File: src/rtl/mic_serial_rx.sv
// Oversampling receiver for the two-wire mic serial link: assembles MSB-first words on sclk rising edges.
// Optional partial-word timeout recovery is built only when MIC_SERIAL_RX_TIMEOUT_EN is defined.
module mic_serial_rx #(
  parameter int WORD_WIDTH     = 32,
  parameter int TIMEOUT_CYCLES = 64
) (
  input  logic                  clk,
  input  logic                  reset_n,
  input  logic                  sclk_in,
  input  logic                  sdi_in,
  output logic [WORD_WIDTH-1:0] word_out,
  output logic                  word_valid,
  output logic                  busy,
  output logic                  frame_error,
  output logic [15:0]           word_count
);

  localparam int CNT_W = $clog2(WORD_WIDTH + 1);

  typedef enum logic [1:0] {IDLE, SHIFT, DONE} state_t;

  state_t                state_q, state_d;
  logic                  sclk_meta_q, sclk_sync_q, sclk_prev_q;
  logic                  sdi_meta_q, sdi_sync_q;
  logic [WORD_WIDTH-1:0] shreg_q, shreg_d, shifted;
  logic [CNT_W-1:0]      bit_cnt_q, bit_cnt_d;
  logic [WORD_WIDTH-1:0] word_out_q, word_out_d;
  logic                  word_valid_q, word_valid_d;
  logic                  frame_error_q, frame_error_d;
  logic [15:0]           word_count_q, word_count_d;
  logic                  rise, last_bit, timeout;

  // sclk flops reset high so releasing reset with sclk idle never looks like an edge.
  always_ff @(posedge clk) begin
    if (!reset_n) begin
      sclk_meta_q <= 1'b1;
      sclk_sync_q <= 1'b1;
      sclk_prev_q <= 1'b1;
      sdi_meta_q  <= 1'b0;
      sdi_sync_q  <= 1'b0;
    end else begin
      sclk_meta_q <= sclk_in;
      sclk_sync_q <= sclk_meta_q;
      sclk_prev_q <= sclk_sync_q;
      sdi_meta_q  <= sdi_in;
      sdi_sync_q  <= sdi_meta_q;
    end
  end

  assign rise     = sclk_sync_q & ~sclk_prev_q;
  assign last_bit = (bit_cnt_q == CNT_W'(WORD_WIDTH - 1));

  generate
    if (WORD_WIDTH == 1) begin : g_shift_1
      assign shifted = sdi_sync_q;
    end else begin : g_shift_n
      assign shifted = {shreg_q[WORD_WIDTH-2:0], sdi_sync_q};
    end
  endgenerate

`ifdef MIC_SERIAL_RX_TIMEOUT_EN
  localparam int IDLE_W = $clog2(TIMEOUT_CYCLES + 1);
  logic [IDLE_W-1:0] idle_cnt_q;

  always_ff @(posedge clk) begin
    if (!reset_n || state_q != SHIFT || rise) begin
      idle_cnt_q <= '0;
    end else begin
      idle_cnt_q <= idle_cnt_q + IDLE_W'(1);
    end
  end

  // Expiry is this cycle's increment reaching TIMEOUT_CYCLES; a coincident edge wins.
  assign timeout = (state_q == SHIFT) && !rise &&
                   (idle_cnt_q == IDLE_W'(TIMEOUT_CYCLES - 1));
`else
  assign timeout = 1'b0;
`endif

  always_ff @(posedge clk) begin
    if (!reset_n) begin
      state_q <= IDLE;
    end else begin
      state_q <= state_d;
    end
  end

  always_comb begin
    state_d = state_q;
    case (state_q)
      IDLE:    if (rise) state_d = last_bit ? DONE : SHIFT;
      SHIFT: begin
        if (rise)         state_d = last_bit ? DONE : SHIFT;
        else if (timeout) state_d = IDLE;
      end
      DONE:    state_d = IDLE;
      default: state_d = IDLE;
    endcase
  end

  always_comb begin
    busy        = (state_q != IDLE);
    word_out    = word_out_q;
    word_valid  = word_valid_q;
    frame_error = frame_error_q;
    word_count  = word_count_q;
  end

  always_comb begin
    shreg_d       = shreg_q;
    bit_cnt_d     = bit_cnt_q;
    word_out_d    = word_out_q;
    word_valid_d  = 1'b0;
    frame_error_d = timeout;
    word_count_d  = word_count_q;
    if (rise && state_q != DONE) begin
      shreg_d   = shifted;
      bit_cnt_d = bit_cnt_q + CNT_W'(1);
    end
    if (timeout) begin
      bit_cnt_d = '0;
    end
    if (state_q == DONE) begin
      word_out_d   = shreg_q;
      word_valid_d = 1'b1;
      bit_cnt_d    = '0;
      if (word_count_q != 16'hFFFF) word_count_d = word_count_q + 16'd1;
    end
  end

  always_ff @(posedge clk) begin
    if (!reset_n) begin
      shreg_q       <= '0;
      bit_cnt_q     <= '0;
      word_out_q    <= '0;
      word_valid_q  <= 1'b0;
      frame_error_q <= 1'b0;
      word_count_q  <= '0;
    end else begin
      shreg_q       <= shreg_d;
      bit_cnt_q     <= bit_cnt_d;
      word_out_q    <= word_out_d;
      word_valid_q  <= word_valid_d;
      frame_error_q <= frame_error_d;
      word_count_q  <= word_count_d;
    end
  end

endmodule

File: config.mk
export PLATFORM = asap7
export DESIGN_NAME = mic_serial_rx
export DESIGN_NICKNAME = d
export VERILOG_FILES = /design/src/rtl/mic_serial_rx.sv
export SDC_FILE = /design/constraint.sdc
export NUM_CORES = 1
export LEC_CHECK = 0
export BUFFER_PORTS_ARGS = -buffer_cell BUFx4_ASAP7_75t_R
export CORE_MARGIN = 1
export CORE_UTILIZATION = 40
export CORNER = WC
export CTS_CLUSTER_SIZE = 24
export DETAILED_ROUTE_END_ITERATION = 12
export PLACE_DENSITY = 0.64
export SYNTH_ARGS = -nofsm -noshare
export SYNTH_HDL_FRONTEND = slang
export SYNTH_SLANG_ARGS = --single-unit
File: constraint.sdc
# times in ps, capacitances in fF
create_clock -name clk -period 610 [get_ports clk]
set_clock_uncertainty 20 [all_clocks]
set_input_delay 91.5 -clock clk [delete_from_list [all_inputs] [get_ports clk]]
set_output_delay 91.5 -clock clk [all_outputs]
set_load 0.5 [all_outputs]
==> impl_metrics.toml, run 1 <==
[synthesis]
syn_nets = 504
synth_cell_types = 28
synth_seq_cells = 94
async_reset_ff_share_pct = 0
syn_area_um2 = 61.73
synthTopCellsByArea = "DFFHQNx1, OA211x2, BUFx2"
ys_seq_area_share_pct = 44.40
synth_top_flop_cell = "DFFHQNx1"
yosysMostFrequentCell = "DFFHQNx1"
yosys-top-cells-count = "DFFHQNx1, INVx1, BUFx2, OA211x2, OR3x1"
ys_warn_count = 1
synth.largest_area_cell = "DFFHQNx1"
synth_area_per_cell_um2 = 0.1235
synthCells = 500
yosysTopAreaCellShare_pct = 44.40

[route]
m3WireLength_um = 441
wl_m2_um = 383
antenna_left = 0
viasPerCell = 6.400
vias = 3616
drtIter0Drc = 117
wl_m4_um = 72
wl_um = 929
wl_per_cell_um = 1.644
dr.pass1.iters = 4
drc = 0

[setup_path]
crit_path_start_kind = "flip-flop"
cp.arrival_ps = 553
cp_cell_sequence = "NAND2x2, AND3x1, BUFx2, OA211x2"
cp.required_ps = 664
slowest_stage = "DFFHQNx1"
slowest_delay_ps = 127
crit_family = "simple AND/OR/NAND/NOR gates"
critPathKind = "reg -> reg"
path_buf_inv = 1
cp-end-kind = "flip-flop"
worst-path-max-fanout = 27

[floorplan]
ios = 55
start_util_pct = 41.09
die_x_um = 14.42
die_h_um = 14.42
die-area_um2 = 208.0
core_area_um2 = 150.2
row_count = 45

[place]
gp_congestion = 0.5173
portBuffers = 53
dp_hpwl_um = 623.6
placed_area_um2 = 62.39

[cts]
clock_path_buffers = 2
h-tree-depth = 3
clkTransAtPathRegs_ps = 39
postCtsHoldBufs = 0
cts_tree = "built"
cts.repair.resized = 0
clock-root-buffer = "BUFx4"
numClockSinks = 94
post_cts.repair.setup_buffers = 0
numCtsBuffers = 9
clk_latency_ps = 95

[finish]
finish.instance_area_um2 = 64.20
syn_to_final_growth_pct = 3.991
drive_gt1_share_pct = 36.00
antennaDiodeCount = 0
nNetsFinal = 475

[min_path]
hold_class = "in -> reg"

[timing]
final.setup.tns_ps = 0
rsz0062_at_grt = "false"
hold_viol_final = 0
post-route-period-util_pct = 81.70
slew_viol_final = 0
relSlewSlack_pct = 43.03
fmax_mhz = 2007
setup_viol = 0
worstMarginPinSlew_ps = 182.3
fin_crit_ps = 498.4

[grt]
track_usage_pct = 5.592
grt_max_degree = 54
grt_pass1_wl_um = 1525
grt-ovfl-total = 0
grt_pass1_vias = 3338

[run]
drv_cap = 0

[outcome]
outcome = "finished, final reports clean"

[pwr]
power.leakage_nw = 943.5
power.density_mw_per_mm2 = 3776
peakVddDrop_uv = 1304
metal layers:
metal | vias up | part of all wire [%] | track usage (%)
M1 | 1498 | - | -
M2 | 1919 | 41 | 12.50
M3 | 154 | 47 | 10.34
M4 | 45 | 7.8 | 2.596
M5 | 0 | 3.4 | 2.013
M6 | 0 | 0 | 0
M7 | - | 0 | 0
state kept, by name, indices dropped and copies added (netlist names):
register     count
sclk_sync_q      1
sclk_meta_q      1
sdi_sync_q       1
state_q          2
shreg_q         32
sclk_prev_q      1
sdi_meta_q       1
word_count      16
word_out        32
bit_cnt_q        6
word_valid       1
kinds of logic (layout without fill, tap and decap cells):
family	after synthesis	in the layout	synth area share, %
other	1	1	0.07085
DFF	94	94	44.40
buffers and inverters	186	161	18.92
AOI/OAI and AO/OA	91	91	16.89
and+or+nand+nor	121	121	17.88
xor gates and xnor gates	7	7	1.842
worst register-to-register path, delay by kind of cell (launching register included):
| kind | cells | stage delay [ps] |
|---|---|---|
| DFF | 1 | 127 |
| AOI/OAI and AO/OA | 1 | 75 |
| and+or+nand+nor | 2 | 142 |
| buffers and inverters | 1 | 114 |
power breakdown:
group	internal, W	total [W]	switching [W]
Clock	0.0000406	0.0000866	0.0000460
Combinational	0.00000331	0.00000883	0.00000485
Sequential	0.000145	0.000147	0.00000145
Total	0.000189	0.000242	0.0000523
layout by cell type, fill, tap and decap left out, types with 2 or more instances in the layout:
master    count
AND3x1        9
BUFx2         6
OR5x1         4
INVx1        85
OR3x1        41
AND2x2        6
XOR2x2        2
BUFx4f        2
AND4x1        4
OR2x2         6
OA21x2        3
OA211x2      71
NAND2x1      39
OAI21x1       8
NOR2x1        4
OR4x1         4
AO21x1        7
INVx2         2
INVx3         2
DFFHQNx1     93
BUFx4        62
NOR3x1        2
XNOR2x2       4
layout make-up:
type	instances	area (um2)
tie	1	0.04374
inverter	87	3.835
sequential	94	27.43
clock inverter	2	0.1458
timing repair buffer	59	5.861
multi-input combinational	219	22.60
clock buffer	13	1.662
fill	773	86.05
tap	90	2.624
path summary, 6_finish.rpt:
| kind | start | end | slack (ps) | cells past startpoint |
|---|---|---|---|---|
| worst max-delay path | state_q[0]$_SDFFE_PN0P_ | shreg_q[23]$_SDFFE_PN0P_ | 112 | 4 |
| worst min-delay path | sdi_in | sdi_meta_q$_SDFF_PN0_ | 14 | 2 |
| worst max register to register | state_q[0]$_SDFFE_PN0P_ | shreg_q[23]$_SDFFE_PN0P_ | 112 | 4 |
| worst min register to register | sclk_meta_q$_SDFF_PN1_ | sclk_sync_q$_SDFF_PN1_ | 48 | 1 |
per-stage QoR:
step / setup slack (ps) / total power [W] / hold slack, ps / cells / util [%]
floorplan: 153.0 / 0.0001632 / 47.36 / 500 / -
global placement: 129.1 / 0.0001619 / 48.83 / 550 / 41.52
detailed placement: 120.4 / 0.0001619 / 48.36 / 550 / 41.52
CTS: 102.8 / 0.0002439 / 10.35 / 565 / 42.73
global route: 85.45 / 0.0002488 / 5.389 / 565 / 42.73
finish: 111.6 / 0.0002424 / 14.05 / 565 / 42.73
No activity file was read; power rests on OpenSTA's default activity.
==> inputs of run 2 (changes only) <==
Settings changed: PLACE_DENSITY 0.64 to 0.66.
Clock period 610 ps to 420 ps, I/O delays scaled along.
==> impl_metrics.toml, run 2 (same netlist as run 1, synthesis figures left out) <==
[place]
portBuffers = 53
gp_congestion = 0.5309
dp_hpwl_um = 650

[route]
antenna_left = 0
wl_m4_um = 65
dr.pass1.iters = 4
viasPerCell = 6.317
wl_um = 953
drc = 0
wl_per_cell_um = 1.599
drtIter0Drc = 87
wl_m2_um = 414
m3WireLength_um = 444
vias = 3765

[floorplan]
start_util_pct = 41.09
die_x_um = 14.42
die-area_um2 = 208.0
row_count = 45
core_area_um2 = 150.2
die_h_um = 14.42
ios = 55

[cts]
numClockSinks = 94
numCtsBuffers = 9
h-tree-depth = 3
cts_tree = "built"
clk_latency_ps = 95
clock-root-buffer = "BUFx4"
clkTransAtPathRegs_ps = 38
clock_path_buffers = 2

[finish]
syn_to_final_growth_pct = 7.983
nNetsFinal = 505
final_util_pct = 44.37
layout_common_cells = "DFFHQNx1, INVx1, OA211x2, BUFx4, OR3x1"
final_common_cell = "DFFHQNx1"
fill_cells = 777
antennaDiodeCount = 0
drive_gt1_share_pct = 39.92

[setup_path]
cp_cell_sequence = "OR3x1, OR5x1, OR3x1, NAND2x1, OA211x2"
cp.required_ps = 475
cp.arrival_ps = 463
r2r_cells = 5
cp-end-kind = "flip-flop"
timing.rr.end = "word_count[9]$_SDFFE_PN0P_"
r2r_slack_ps = 12
crit_top_cell = "OR3x1"
crit_path_start_kind = "flip-flop"
worst-path-max-fanout = 5
slowest_stage = "OR5x1"
slowest_delay_ps = 97
critPathKind = "reg -> reg"
r2r_start = "word_count[3]$_SDFFE_PN0P_"

[run]
drv_cap = 0

[grt]
track_usage_pct = 5.682
grt_pass1_wl_um = 1570
grt_pass1_vias = 3546
grt-ovfl-total = 0
grt_max_degree = 41

[timing]
hold_viol_final = 0
holdWs_ps = 13.14
post-route-period-util_pct = 97.24
slew_viol_final = 0
fin_crit_ps = 408.4
relSlewSlack_pct = 50.55
setup_viol = 0
fmax_mhz = 2448
worstMarginPinSlew_ps = 158.2
rsz0062_at_grt = "false"

[min_path]
hold_depth = 3
whs_endpoint = "sdi_meta_q$_SDFF_PN0_"
worstHoldStart = "sdi_in"
hold_class = "in -> reg"

[pwr]
p_sw_share_pct = 21.73
power.density_mw_per_mm2 = 5210
pwr-share-clk_pct = 34.7
combPwrFrac_pct = 3.9
p_sw_w = 0.00007545
peakVddDrop_uv = 1701
pwr-share-seq_pct = 61.4
power.leakage_nw = 998.7
power.internal_w = 0.0002708

[outcome]
outcome = "finished, final reports clean"
==> run 2: cell types whose count changed in the layout (fill, tap and decap cells not counted), sizes merged <==
| cell | delta |
|---|---|
| BUF | +32 |
| INV | -1 |
==> run 2: repair_timing <==
item                                   4_1_cts  5_1_grt
hold buffers                                 2        0
gates resized for setup                      5        3
setup buffers                                0        1
setup endpoints to repair                    1        2
endpoints found under the hold margin        2        0
==> run 2: layout make-up <==
cell class | instances | area (um2) | share of cell area (%)
clock buffers | 15 | 1.662 | 2.493
clock inverters | 1 | 0.1021 | 0.1531
multi-input cells | 219 | 22.60 | 33.90
well taps | 90 | 2.624 | 3.937
tie cells | 1 | 0.04374 | 0.06562
flip-flops and latches | 94 | 27.43 | 41.14
repair buffers | 89 | 8.369 | 12.55
inverters | 87 | 3.835 | 5.752
==> run 2: metal layers <==
metal	GRT usage, %	share of wire (%)	vias to the layer above
M7	0	0	-
M6	0	0	0
M1	-	-	1559
M5	1.974	2.9	0
M2	12.77	43	2005
M4	2.198	6.8	40
M3	10.84	47	161
==> run 2: metrics by stage <==
step	cell area, um2	setup slack [ps]	instances	TNS [ps]	total power (W)
after global routing	66.66	2.220	596	0	0.0003569
after CTS	66.46	3.437	595	0	0.0003503
after floorplan	61.95	-33.41	500	-140.3	0.0002369
final	66.66	11.57	596	0	0.0003473
after detailed placement	64.47	15.48	577	0	0.0002353
after global placement	64.47	20.84	577	0	0.0002352
==> run 2: worst max-delay path by stage <==
stage	from	to	slack, ps	depth (start not counted)
floorplan	word_count[1]$_SDFFE_PN0P_	word_count[9]$_SDFFE_PN0P_	-33	7
global placement	word_count[5]$_SDFFE_PN0P_	word_count[9]$_SDFFE_PN0P_	21	5
detailed placement	word_count[5]$_SDFFE_PN0P_	word_count[13]$_SDFFE_PN0P_	15	5
CTS	state_q[1]$_SDFFE_PN0P_	busy	3	3
global route	word_count[3]$_SDFFE_PN0P_	word_count[13]$_SDFFE_PN0P_	2	5
finish	word_count[3]$_SDFFE_PN0P_	word_count[9]$_SDFFE_PN0P_	12	5
==> run 2: critical path: cells and delay by family (launching register included) <==
| family | cells | cell delay, ps |
|---|---|---|
| compound gates | 1 | 40 |
| simple gates | 4 | 243 |
| flops | 1 | 87 |
==> run 2: power by group through the flow <==
stage	registers (W)	logic (W)	clock network (W)
after floorplan	0.000222	0.0000150	0
after global placement	0.000222	0.0000131	0
after detailed placement	0.000222	0.0000132	0
after CTS	0.000213	0.0000135	0.000124
after global routing	0.000213	0.0000143	0.000129
final	0.000213	0.0000134	0.000121
